<file path="src/rtl/aes_pkg.sv">
// Shared AES definitions: block width, CBC stage states and the NIST SP800-38A
// AES-128 CBC example vectors used by the benches.
package aes_pkg;

  localparam int unsigned AES_BLK_W = 128;

  typedef enum logic [0:0] {
    StIdle,
    StRun
  } cbc_state_e;

  localparam logic [AES_BLK_W-1:0] NIST_CBC_IV = 128'h000102030405060708090a0b0c0d0e0f;

  localparam logic [AES_BLK_W-1:0] NIST_CBC_PT [4] = '{
    128'h6bc1bee22e409f96e93d7e117393172a,
    128'hae2d8a571e03ac9c9eb76fac45af8e51,
    128'h30c81c46a35ce411e5fbc1191a0a52ef,
    128'hf69f2445df4f9b17ad2b417be66c3710
  };

  localparam logic [AES_BLK_W-1:0] NIST_CBC_CT [4] = '{
    128'h7649abac8119b246cee98e9b12e9197d,
    128'h5086cb9b507219ee95db113a917678b2,
    128'h73bed6b8e3c1743b7116e69e22229516,
    128'h3ff1caa1681fac09120eca307586e1a7
  };

  function automatic logic [AES_BLK_W-1:0] cbc_unchain(input logic [AES_BLK_W-1:0] raw,
                                                       input logic [AES_BLK_W-1:0] prev);
    return raw ^ prev;
  endfunction

endpackage

</file>
<file path="src/rtl/aes_reg_slice.sv">
// Single-stage valid/ready output register; holds data and valid while stalled.
module aes_reg_slice #(
  parameter int unsigned Width = 128
) (
  input  logic             clk,
  input  logic             rst_n,
  input  logic             flush_i,
  input  logic             valid_i,
  input  logic [Width-1:0] data_i,
  output logic             ready_o,
  output logic             valid_o,
  output logic [Width-1:0] data_o,
  input  logic             ready_i
);

  logic             valid_q, valid_d;
  logic [Width-1:0] data_q, data_d;
  logic             push;

  assign ready_o = !valid_q || ready_i;
  assign push    = valid_i && ready_o;

  always_comb begin
    valid_d = valid_q;
    data_d  = data_q;
    if (flush_i) begin
      valid_d = 1'b0;
    end else if (push) begin
      valid_d = 1'b1;
      data_d  = data_i;
    end else if (ready_i) begin
      valid_d = 1'b0;
    end
  end

  always_ff @(posedge clk or negedge rst_n) begin
    if (!rst_n) begin
      valid_q <= 1'b0;
      data_q  <= '0;
    end else begin
      valid_q <= valid_d;
      data_q  <= data_d;
    end
  end

  assign valid_o = valid_q;
  assign data_o  = data_q;

endmodule

</file>
<file path="src/rtl/aes_cbc_unchain.sv">
// CBC un-chaining stage behind the AES-128 decryptor: plaintext = raw ^ previous ciphertext.
// Optional AES_CBC_ECB_BYPASS_EN adds ecb_mode, which passes raw blocks through unchained.
module aes_cbc_unchain
  import aes_pkg::*;
#(
  parameter int unsigned BLK_W = AES_BLK_W,
  parameter int unsigned CNT_W = 32
) (
  input  logic             clk,
  input  logic             rst_n,
`ifdef AES_CBC_ECB_BYPASS_EN
  input  logic             ecb_mode,
`endif
  input  logic             clear,
  input  logic             iv_load,
  input  logic [BLK_W-1:0] iv_in,
  input  logic             in_valid,
  output logic             in_ready,
  input  logic [BLK_W-1:0] dec_in,
  input  logic [BLK_W-1:0] ct_in,
  output logic             out_valid,
  input  logic             out_ready,
  output logic [BLK_W-1:0] out_data,
  output logic [CNT_W-1:0] blk_cnt
);

  cbc_state_e       state_q, state_d;
  logic [BLK_W-1:0] chain_q, chain_d;
  logic [CNT_W-1:0] cnt_q, cnt_d;
  logic             slice_ready;
  logic             accept;
  logic             ecb;
  logic [BLK_W-1:0] pt;

`ifdef AES_CBC_ECB_BYPASS_EN
  assign ecb = ecb_mode;
`else
  assign ecb = 1'b0;
`endif

  // ECB blocks need no IV, so they may be accepted straight out of IDLE.
  assign in_ready = ((state_q == StRun) || ecb) && !iv_load && !clear && slice_ready;
  assign accept   = in_valid && in_ready;
  assign pt       = ecb ? dec_in : cbc_unchain(dec_in, chain_q);

  always_comb begin
    state_d = state_q;
    chain_d = chain_q;
    cnt_d   = cnt_q;
    if (clear) begin
      state_d = StIdle;
      chain_d = '0;
      cnt_d   = '0;
    end else if (iv_load) begin
      state_d = StRun;
      chain_d = iv_in;
      cnt_d   = '0;
    end else if (accept) begin
      state_d = StRun;
      cnt_d   = cnt_q + CNT_W'(1);
      if (!ecb) begin
        chain_d = ct_in;
      end
    end
  end

  always_ff @(posedge clk or negedge rst_n) begin
    if (!rst_n) begin
      state_q <= StIdle;
      chain_q <= '0;
      cnt_q   <= '0;
    end else begin
      state_q <= state_d;
      chain_q <= chain_d;
      cnt_q   <= cnt_d;
    end
  end

  aes_reg_slice #(
    .Width(BLK_W)
  ) u_out_slice (
    .clk    (clk),
    .rst_n  (rst_n),
    .flush_i(clear),
    .valid_i(accept),
    .data_i (pt),
    .ready_o(slice_ready),
    .valid_o(out_valid),
    .data_o (out_data),
    .ready_i(out_ready)
  );

  assign blk_cnt = cnt_q;

endmodule

</file>
<file path="config.mk">
export PLATFORM = ihp-sg13g2
export DESIGN_NAME = aes_cbc_unchain
export DESIGN_NICKNAME = d
export VERILOG_FILES = /design/src/rtl/aes_pkg.sv /design/src/rtl/aes_reg_slice.sv /design/src/rtl/aes_cbc_unchain.sv
export SDC_FILE = /design/constraint.sdc
export NUM_CORES = 1
export LEC_CHECK = 0
export ABC_AREA = 0
export BUFFER_PORTS_ARGS = -buffer_cell sg13g2_buf_2
export CAP_MARGIN = 20
export CORE_UTILIZATION = 35
export DETAILED_ROUTE_END_ITERATION = 8
export HOLD_SLACK_MARGIN = 0.15
export PLACE_DENSITY_LB_ADDON = 0.05
export SLEW_MARGIN = 40
export SYNTH_ARGS = -nofsm -noshare
export SYNTH_HDL_FRONTEND = slang
export SYNTH_SLANG_ARGS = --single-unit
</file>
<file path="constraint.sdc">
create_clock -name clk -period 1.3 [get_ports clk]
set_input_delay 0.065 -clock clk [delete_from_list [all_inputs] [get_ports clk]]
set_output_delay 0.065 -clock clk [all_outputs]
set_load 0.05 [all_outputs]
</file>
==> results of run 1 <==
==> layer usage <==
metal | global-route usage [%] | wire length, um
Metal2 | 26.37 | 42670
Metal3 | 16.29 | 34110
Metal4 | 0.5054 | 2738
Metal5 | 0 | 0
==> state kept, by name (all words and copies together), names as in the netlist <==
signal	flops
state_q	1
u_out_slice.valid_o	1
u_out_slice.data_o	128
blk_cnt	32
chain_q	128
==> synthesized netlist by cell type, types with 7 or more instances <==
master / n
nand4_1: 11
or3_1: 7
nand2_1: 137
nor2_1: 155
buf_2: 20
xnor2_1: 134
xor2_1: 16
nand2b_1: 129
mux2_1: 131
and2_1: 11
buf_1: 61
a21oi_1: 10
o21ai_1: 264
nand3_1: 17
buf_4: 15
dfrbpq_1: 290
==> metrics by stage <==
step | setup slack (ns) | cell area (um2) | utilization (%) | setup TNS, ns | total power [W]
after global routing | -0.01992 | 41240 | 56.36 | -0.1960 | 0.02817
after CTS | 0.008269 | 40850 | 55.82 | 0 | 0.02739
final | 0.04791 | 41240 | 56.36 | 0 | 0.02731
after global placement | 0.05215 | 32370 | 44.24 | 0 | 0.01880
after detailed placement | 0.01640 | 32370 | 44.24 | 0 | 0.01883
after floorplan | -0.03712 | 26140 | - | -0.1102 | 0.01687
==> where the power goes <==
group          switching (W)  total, W  internal [W]
combinational        0.00312   0.00533       0.00222
clock                0.00274   0.00782       0.00507
sequential          0.000492    0.0142        0.0137
total                0.00635    0.0273        0.0210
==> final cells by class <==
| cell class | instances | area [um2] |
|---|---|---|
| clock buffers | 50 | 2072 |
| fillers | 3884 | 31930 |
| inverters | 2 | 10.89 |
| multi-input cells | 1036 | 11010 |
| flip-flops and latches | 290 | 14240 |
| repair buffers | 1213 | 13910 |
==> cell families after synthesis <==
family                 Yosys count  synth area share, %
XOR/XNOR                       150                8.338
flip-flops                     290                54.41
buffers and inverters          101                3.537
AND/OR/NAND/NOR                481                15.10
AO/OA/AOI/OAI                  274                9.519
multiplexers                   131                9.102
==> worst max-delay path, delay by kind of cell <==
family                 cells  cell delay (ns)
buffers and inverters      2             0.60
AND/OR/NAND/NOR            4             0.65
XOR/XNOR                   1             0.13
==> worst min path at each step <==
stage | end | slack (ns) | cells past startpoint
floorplan | blk_cnt[10]$_DFFE_PN0P_ | 0.16 | 0
global placement | state_q$_DFFE_PN0P_ | 0.22 | 2
detailed placement | state_q$_DFFE_PN0P_ | 0.23 | 2
CTS | blk_cnt[24]$_DFFE_PN0P_ | 0.15 | 6
global route | blk_cnt[0]$_DFFE_PN0P_ | 0.19 | 6
finish | blk_cnt[22]$_DFFE_PN0P_ | 0.20 | 7
==> what timing repair did <==
| item | 4_1_cts | 5_1_grt |
|---|---|---|
| hold endpoints to repair | 269 | 0 |
| setup endpoints to repair | 0 | 197 |
| setup buffers | 0 | 10 |
| resized for setup | 0 | 77 |
| hold buffers | 392 | 0 |
==> flow_metrics.env, run 1 <==
export IMPL_clock_tree_from_tritoncts="done"
export IMPL_slew_viol_final=0
export IMPL_worst_hold_startpoint="in_valid"
export IMPL_finalCriticalPeriod_ns=1.252
export IMPL_tapcell_inserted=0
export IMPL_most_common_layout_cells="buf_2, dlygate4sd3_1, dfrbpq_1"
export IMPL_status="completed"
export IMPL_dpl_cell_count=2140
export IMPL_clock_root_buffer="buf_8"
export IMPL_fanout_violations=0
export IMPL_netlist_top_cell_by_area="dfrbpq_1"
export IMPL_arrival_ns=1.45
export IMPL_drt_iter0_markers=696
export IMPL_prevailing_post_synth_register_cell="dfrbpq_1"
export IMPL_max_freq_mhz=798.7
export IMPL_power_per_cell_area_nw_per_um2=662.3
export IMPL_rows=71
export IMPL_class_of_the_tightest_hold_or_removal_check="input port to flop"
export IMPL_final_wtd_congestion=0.5739
export IMPL_numClockSinks=290
export IMPL_cp_required_ns=1.50
export IMPL_setup_violations=0
export IMPL_worst_path_max_fanout=6
export IMPL_critical_path_startpoint="iv_load"
export IMPL_area_growth_synth_to_final_pct=57.93
export IMPL_tightest_slew_ns=0.2653
export IMPL_worstSetupEndpointType="flop"
export IMPL_syn_num_nets=1817
export IMPL_layoutNonFillerInstCount=2591
export IMPL_cts_made_buffers=46
export IMPL_timing_reg2reg_worst_path_depth=7
export IMPL_io_buffers=551
export IMPL_synth_seq_area_share_pct=54.41
export IMPL_most_common_cell_after_layout_fill_and_taps_aside="buf_2"
export IMPL_postSynthRegisterBits=290
export IMPL_finalCritPeriodShare_pct=96.31
export IMPL_max_stage_delay_ns=0.44
export IMPL_rsz_0062_raised_after_global_routing="yes"
export IMPL_startpoint_type="input port"
export IMPL_timing_slew_headroom_pct=89.42
export IMPL_antenna_cells_inserted=0
export IMPL_clkTransAtPathRegs_ns=0.03
export IMPL_design_die_area_um2=94950
export IMPL_grt_antenna_before_repair=0
export IMPL_detail_route_antenna_nets=0
export IMPL_number_of_global_route_vias_before_repair=15040
export IMPL_ctsHtreeMaxLevel=3
export IMPL_die_height_um=308.1
export IMPL_io_pin_count=552
export IMPL_core_region_area_um2=73170
export IMPL_clock_tree_buffer_depth=3
export IMPL_cp_cell_sequence="dlygate4sd3_1 > or2_1 > buf_1 > nor3_2 > nand4_1 > xor2_1 > nor2_1"
export IMPL_final_layout_size_suffix_gt1_share_pct=27.48
export IMPL_effective_utilization_at_floorplan_pct=35.69
export IMPL_maxCapViolations=0
export IMPL_final_net_count=2979
export IMPL_drt_drc_violations_left=0
export IMPL_grt_max_degree=9
export IMPL_setup_worst_path_class="input port to flop"
export IMPL_synth_area_um2=26110
export IMPL_syn_inst=1427
export IMPL_hold_ws_ns=0.2002
export IMPL_detail_route_first_pass_iterations=5
export IMPL_clock_skew_final_ns=0.009395
export IMPL_critical_path_reg2reg_endpoint="blk_cnt[29]$_DFFE_PN0P_"
export IMPL_ys_top_cells_by_area="dfrbpq_1, o21ai_1, mux2_1"
export IMPL_post_drt_wl_per_cell_um=30.69
export IMPL_critical_path_slowest_cell="dlygate4sd3_1"
export IMPL_synth_top_cell_area_share_pct=54.41
export IMPL_r2r_slack_ns=0.07
export IMPL_leakage_nw=2375
export IMPL_worstSkewPairLatency_ns=0.32
export IMPL_grt_first_pass_wirelength_mm=114.6
export IMPL_vias_per_cell=5.479
export IMPL_crit_end="blk_cnt[19]$_DFFE_PN0P_"
export IMPL_postSynthAreaPerCell_um2=18.30
export IMPL_routed_via_count=14200
export IMPL_synthDistinctLibCells=26
export IMPL_track_usage_pct=10.54
export IMPL_place_detailed_hpwl_mm=60.78
export IMPL_reg2reg_from="blk_cnt[4]$_DFFE_PN0P_"
export IMPL_chipWidth_um=308.1
export IMPL_ir_worst_vdd_mv=28.60
export IMPL_finalHoldViolCount=0
export IMPL_overflow=0
export IMPL_totalWireLength_mm=79.52
export IMPL_yosys_warnings=1
No activity file was read; power rests on OpenSTA's default activity.
==> run 2: changes to the inputs <==
==> constraint.sdc (replaced) <==
create_clock -name clk -period 1.3 [get_ports clk]
set_input_delay 0.13 -clock clk [delete_from_list [all_inputs] [get_ports clk]]
set_output_delay 0.13 -clock clk [all_outputs]
set_load 0.05 [all_outputs]
==> flow_metrics.env, run 2 (same netlist as run 1, synthesis figures left out) <==
export IMPL_critical_path_top_cell_by_count="buf_2"
export IMPL_multi_input_comb_area_um2=11010
export IMPL_class_of_the_tightest_hold_or_removal_check="input port to flop"
export IMPL_fillers=3807
export IMPL_clock_skew_final_ns=0.008038
export IMPL_area_growth_synth_to_final_pct=57.46
export IMPL_leakage_nw=2398
export IMPL_grt_antenna_before_repair=0
export IMPL_grt_first_pass_wirelength_mm=112.3
export IMPL_tns_ns=0
export IMPL_overflow=0
export IMPL_design_die_area_um2=94950
export IMPL_number_of_global_route_vias_before_repair=14980
export IMPL_power_per_cell_area_nw_per_um2=662.8
export IMPL_layout_area_seq_um2=14230
export IMPL_die_height_um=308.1
export IMPL_totalWireLength_mm=77.86
export IMPL_antenna_cells_inserted=0
export IMPL_effective_utilization_at_floorplan_pct=35.69
export IMPL_worst_path_max_fanout=7
export IMPL_routed_via_count=14090
export IMPL_r2r_slack_ns=0.06
export IMPL_rsz_0062_raised_after_global_routing="yes"
export IMPL_io_pin_count=552
export IMPL_numClockSinks=290
export IMPL_fanout_violations=0
export IMPL_clkTransAtPathRegs_ns=0.03
export IMPL_critical_path_slowest_cell="dlygate4sd3_1"
export IMPL_detail_route_first_pass_iterations=5
export IMPL_tapcell_inserted=0
export IMPL_post_drt_wl_per_cell_um=30.14
export IMPL_clock_root_buffer="buf_8"
export IMPL_drt_iter0_markers=666
export IMPL_tightest_slew_ns=0.2754
export IMPL_clock_tree_from_tritoncts="done"
export IMPL_io_buffers=551
export IMPL_rows=71
export IMPL_core_region_area_um2=73170
export IMPL_timing_slew_headroom_pct=89.01
export IMPL_final_wtd_congestion=0.5746
export IMPL_cp_cell_sequence="buf_2 > dlygate4sd3_1 > nor2_2 > nand4_1 > buf_2 > buf_8 > buf_4 > buf_2 > mux2_1 > o21ai_1 > nor2_1"
export IMPL_clock_tree_buffer_depth=3
export IMPL_place_detailed_hpwl_mm=59.71
export IMPL_final_net_count=2971
export IMPL_detail_route_antenna_nets=0
export IMPL_hold_ws_ns=0.2193
export IMPL_setup_worst_path_class="input port to flop"
export IMPL_slew_viol_final=0
export IMPL_chipWidth_um=308.1
export IMPL_finalHoldViolCount=0
export IMPL_finalCriticalPeriod_ns=1.281
export IMPL_worstSetupEndpointType="flop"
export IMPL_cp_required_ns=1.50
export IMPL_finalCritPeriodShare_pct=98.51
export IMPL_max_stage_delay_ns=0.40
export IMPL_worstSkewPairLatency_ns=0.32
export IMPL_ctsHtreeMaxLevel=3
export IMPL_most_common_cell_after_layout_fill_and_taps_aside="buf_2"
export IMPL_arrival_ns=1.48
export IMPL_status="completed"
export IMPL_most_common_layout_cells="buf_2, dlygate4sd3_1, dfrbpq_1"
export IMPL_grt_max_degree=9
export IMPL_maxCapViolations=0
export IMPL_vias_per_cell=5.455
export IMPL_setup_violations=0
export IMPL_cts_made_buffers=46
export IMPL_track_usage_pct=10.36
export IMPL_startpoint_type="input port"
export IMPL_ir_worst_vdd_mv=21.89
export IMPL_max_freq_mhz=780.9
export IMPL_post_layout_total_power_w=0.02725
export IMPL_drt_drc_violations_left=0
export IMPL_final_layout_size_suffix_gt1_share_pct=27.68
-- run 2: cell types whose count changed in the layout (fill, tap and decap cells not counted), moves of 2 or more --
| cell | previous run | this run |
|---|---|---|
| buf_1 | 183 | 173 |
| buf_2 | 596 | 600 |
| a21oi_1 | 10 | 8 |
| a21oi_2 | 0 | 2 |
| buf_16 | 43 | 41 |
-- run 2: cell type report --
type | instances | area share [%]
Sequential cell | 290 | 34.62
Timing Repair Buffer | 1205 | 33.53
Multi-Input combinational cell | 1036 | 26.78
Clock buffer | 50 | 5.039
Inverter | 2 | 0.02648
-- run 2: critical path: cells and delay by family --
| kind | cells | cell delay (ns) |
|---|---|---|
| AO/OA/AOI/OAI | 1 | 0.11 |
| AND/OR/NAND/NOR | 3 | 0.23 |
| buffers and inverters | 6 | 0.89 |
| multiplexers | 1 | 0.13 |
-- run 2: path summary, 6_finish.rpt --
kind	startpoint	endpoint	cells past startpoint
hold reg to reg	u_out_slice.data_o[85]$_DFFE_PN0P_	u_out_slice.data_o[85]$_DFFE_PN0P_	2
setup reg to reg	blk_cnt[12]$_DFFE_PN0P_	blk_cnt[29]$_DFFE_PN0P_	6
max in group asynchronous	rst_n	blk_cnt[14]$_DFFE_PN0P_	5
min in group asynchronous	rst_n	u_out_slice.data_o[91]$_DFFE_PN0P_	4
hold / removal	clear	blk_cnt[27]$_DFFE_PN0P_	4
setup / recovery	clear	chain_q[38]$_DFFE_PN0P_	11
-- run 2: power breakdown --
group | internal (W) | switching (W) | total, W
Combinational | 0.00221 | 0.00310 | 0.00531
Clock | 0.00507 | 0.00270 | 0.00778
Sequential | 0.0137 | 0.000492 | 0.0142
Total | 0.0210 | 0.00630 | 0.0273
-- run 2: stage by stage --
| stage | setup WS, ns | cells | utilization, % | area [um2] |
|---|---|---|---|---|
| global placement | -0.06921 | 2133 | 44.32 | 32430 |
| floorplan | -0.03712 | 1427 | - | 26140 |
| global route | -0.01711 | 2583 | 56.19 | 41120 |
| finish | 0.01941 | 2583 | 56.19 | 41120 |
| detailed placement | -0.09325 | 2133 | 44.32 | 32430 |
| CTS | 0.005246 | 2574 | 55.88 | 40890 |
-- run 2: routing by layer --
layer,global-route usage [%],vias to the layer above,wire (um)
Metal1,-,7317,-
Metal2,24.95,6472,41220
Metal3,16.49,301,33640
Metal4,0.8677,0,3004
Metal5,0,-,0
-- run 2: what timing repair did --
action | in CTS | in global routing
endpoints found under the setup margin | 0 | 167
hold buffers | 391 | 0
hold endpoints to repair | 262 | 0
setup buffers | 0 | 9
gates resized for setup | 0 | 37
==> run 3: changes to the inputs <==
- RECOVER_POWER: default -> 50
- clock period: 1.3 -> 1.4 ns (I/O delays scaled with it)
==> flow_metrics.env, run 3 (same netlist as run 1, synthesis figures left out) <==
export IMPL_arrival_ns=1.55
export IMPL_numClockSinks=290
export IMPL_hold_ws_ns=0.2236
export IMPL_io_pin_count=552
export IMPL_routed_wire_length_on_metal4_mm=2.797
export IMPL_most_common_layout_cells="buf_2, dlygate4sd3_1, buf_1"
export IMPL_overflow=0
export IMPL_maxCapViolations=0
export IMPL_area_growth_synth_to_final_pct=54.91
export IMPL_rows=71
export IMPL_cp_required_ns=1.59
export IMPL_die_height_um=308.1
export IMPL_clock_tree_from_tritoncts="done"
export IMPL_routed_via_count=13930
export IMPL_route_layer_metal2_wl_mm=41.07
export IMPL_critical_path_top_delay_family="buffers and inverters"
export IMPL_detail_route_first_pass_iterations=5
export IMPL_antenna_cells_inserted=0
export IMPL_detail_route_antenna_nets=0
export IMPL_clkTransAtPathRegs_ns=0.03
export IMPL_critical_path_slowest_cell="dlygate4sd3_1"
export IMPL_grt_max_degree=9
export IMPL_chipWidth_um=308.1
export IMPL_tightest_slew_ns=0.3655
export IMPL_finalCriticalPeriod_ns=1.357
export IMPL_worstSkewPairLatency_ns=0.32
export IMPL_vias_per_cell=5.436
export IMPL_cts_made_buffers=46
export IMPL_timing_slew_headroom_pct=85.42
export IMPL_setup_violations=0
export IMPL_worst_path_buf_inv=5
export IMPL_status="completed"
export IMPL_grt_antenna_before_repair=0
export IMPL_finalHoldViolCount=0
export IMPL_final_net_count=2951
export IMPL_grt_first_pass_wirelength_mm=110.6
export IMPL_io_buffers=551
export IMPL_ctsHtreeMaxLevel=3
export IMPL_startpoint_type="input port"
export IMPL_layoutNonFillerInstCount=2563
export IMPL_power_per_cell_area_nw_per_um2=620.1
export IMPL_number_of_global_route_vias_before_repair=14700
export IMPL_clock_root_buffer="buf_8"
export IMPL_slew_viol_final=0
export IMPL_core_region_area_um2=73170
export IMPL_leakage_nw=2400
export IMPL_worstSetupEndpointType="flop"
export IMPL_rsz_0062_raised_after_global_routing="yes"
export IMPL_tapcell_inserted=0
export IMPL_cp_cell_sequence="dlygate4sd3_1 > buf_2 > or2_1 > buf_1 > nor4_2 > buf_2 > buf_1 > nand3_1 > xor2_1 > nor2_1"
export IMPL_max_freq_mhz=737.1
export IMPL_ir_worst_vdd_mv=17.97
export IMPL_most_common_cell_after_layout_fill_and_taps_aside="buf_2"
export IMPL_clock_skew_final_ns=0.007642
export IMPL_dpl_cell_count=2121
export IMPL_drt_drc_violations_left=0
export IMPL_worst_path_max_fanout=8
export IMPL_design_die_area_um2=94950
export IMPL_place_detailed_hpwl_mm=59.07
export IMPL_track_usage_pct=10.22
export IMPL_finalCritPeriodShare_pct=96.91
export IMPL_metal3_wirelength_mm=33.19
export IMPL_totalWireLength_mm=77.06
export IMPL_clock_tree_buffer_depth=3
export IMPL_fanout_violations=0
export IMPL_setup_worst_path_class="input port to flop"
export IMPL_final_layout_size_suffix_gt1_share_pct=20.05
export IMPL_effective_utilization_at_floorplan_pct=35.69
export IMPL_max_stage_delay_ns=0.37
export IMPL_drt_iter0_markers=678
export IMPL_class_of_the_tightest_hold_or_removal_check="input port to flop"
export IMPL_final_wtd_congestion=0.5666
export IMPL_post_drt_wl_per_cell_um=30.07
run 3: cell types whose count changed in the layout (fill, tap and decap cells not counted), sizes merged:
| cell | before | now |
|---|---|---|
| dlygate4sd3 | 391 | 390 |
| buf | 864 | 845 |
run 3: repair_timing:
action,in CTS,in global routing
hold buffers,390,0
setup endpoints to repair,0,114
hold endpoints to repair,261,0
gates resized for setup,0,22
setup buffers,0,2
run 3: area by class of cell:
type | count | area [um2]
fill | 3972 | 32720
sequential | 290 | 14210
timing repair buffer | 1185 | 13140
multi-input combinational | 1036 | 11020
clock buffer | 50 | 2072
inverter | 2 | 10.89
run 3: metal layers:
layer   track usage (%)  vias up  part of all wire (%)
Metal1                -     7278                     -
Metal2            25.17     6392                    53
Metal3            15.95      262                    43
Metal5                0        -                     0
Metal4           0.6620        0                   3.6
run 3: final timing paths:
kind                                                    start                                  to  slack, ns  cells after the start
max                                                   iv_load              blk_cnt[4]$_DFFE_PN0P_       0.04                     10
min                                                  in_valid              blk_cnt[0]$_DFFE_PN0P_       0.22                      5
max reg2reg                            blk_cnt[6]$_DFFE_PN0P_             blk_cnt[26]$_DFFE_PN0P_       0.11                      7
min reg2reg                u_out_slice.data_o[51]$_DFFE_PN0P_  u_out_slice.data_o[51]$_DFFE_PN0P_       0.28                      2
max in group asynchronous                               rst_n             chain_q[10]$_DFFE_PN0P_       0.09                      5
min in group asynchronous                               rst_n             blk_cnt[30]$_DFFE_PN0P_       0.67                      2
run 3: worst register-to-register path, delay by kind of cell, from the launching register on:
family	cells	stage delay [ns]
AND/OR/NAND/NOR	3	0.56
flip-flops	1	0.22
buffers and inverters	2	0.21
multiplexers	1	0.12
AO/OA/AOI/OAI	1	0.06
run 3: report_power, final:
| group | internal, W | switching (W) |
|---|---|---|
| registers | 0.0127 | 0.000423 |
| clock network | 0.00471 | 0.00253 |
| logic | 0.00183 | 0.00289 |
run 3: metrics by stage:
| step | power, W | utilization, % | TNS, ns | setup WS [ns] | cell area [um2] |
|---|---|---|---|---|---|
| finish | 0.02508 | 55.28 | 0 | 0.04324 | 40450 |
| global route | 0.02589 | 55.28 | -0.03165 | -0.01258 | 40450 |
| CTS | 0.02542 | 55.62 | 0 | 0.02895 | 40700 |
| detailed placement | 0.01746 | 44.09 | 0 | 0.04713 | 32260 |
| global placement | 0.01745 | 44.09 | 0 | 0.06367 | 32260 |
| floorplan | 0.01566 | - | 0 | 0.001043 | 26110 |
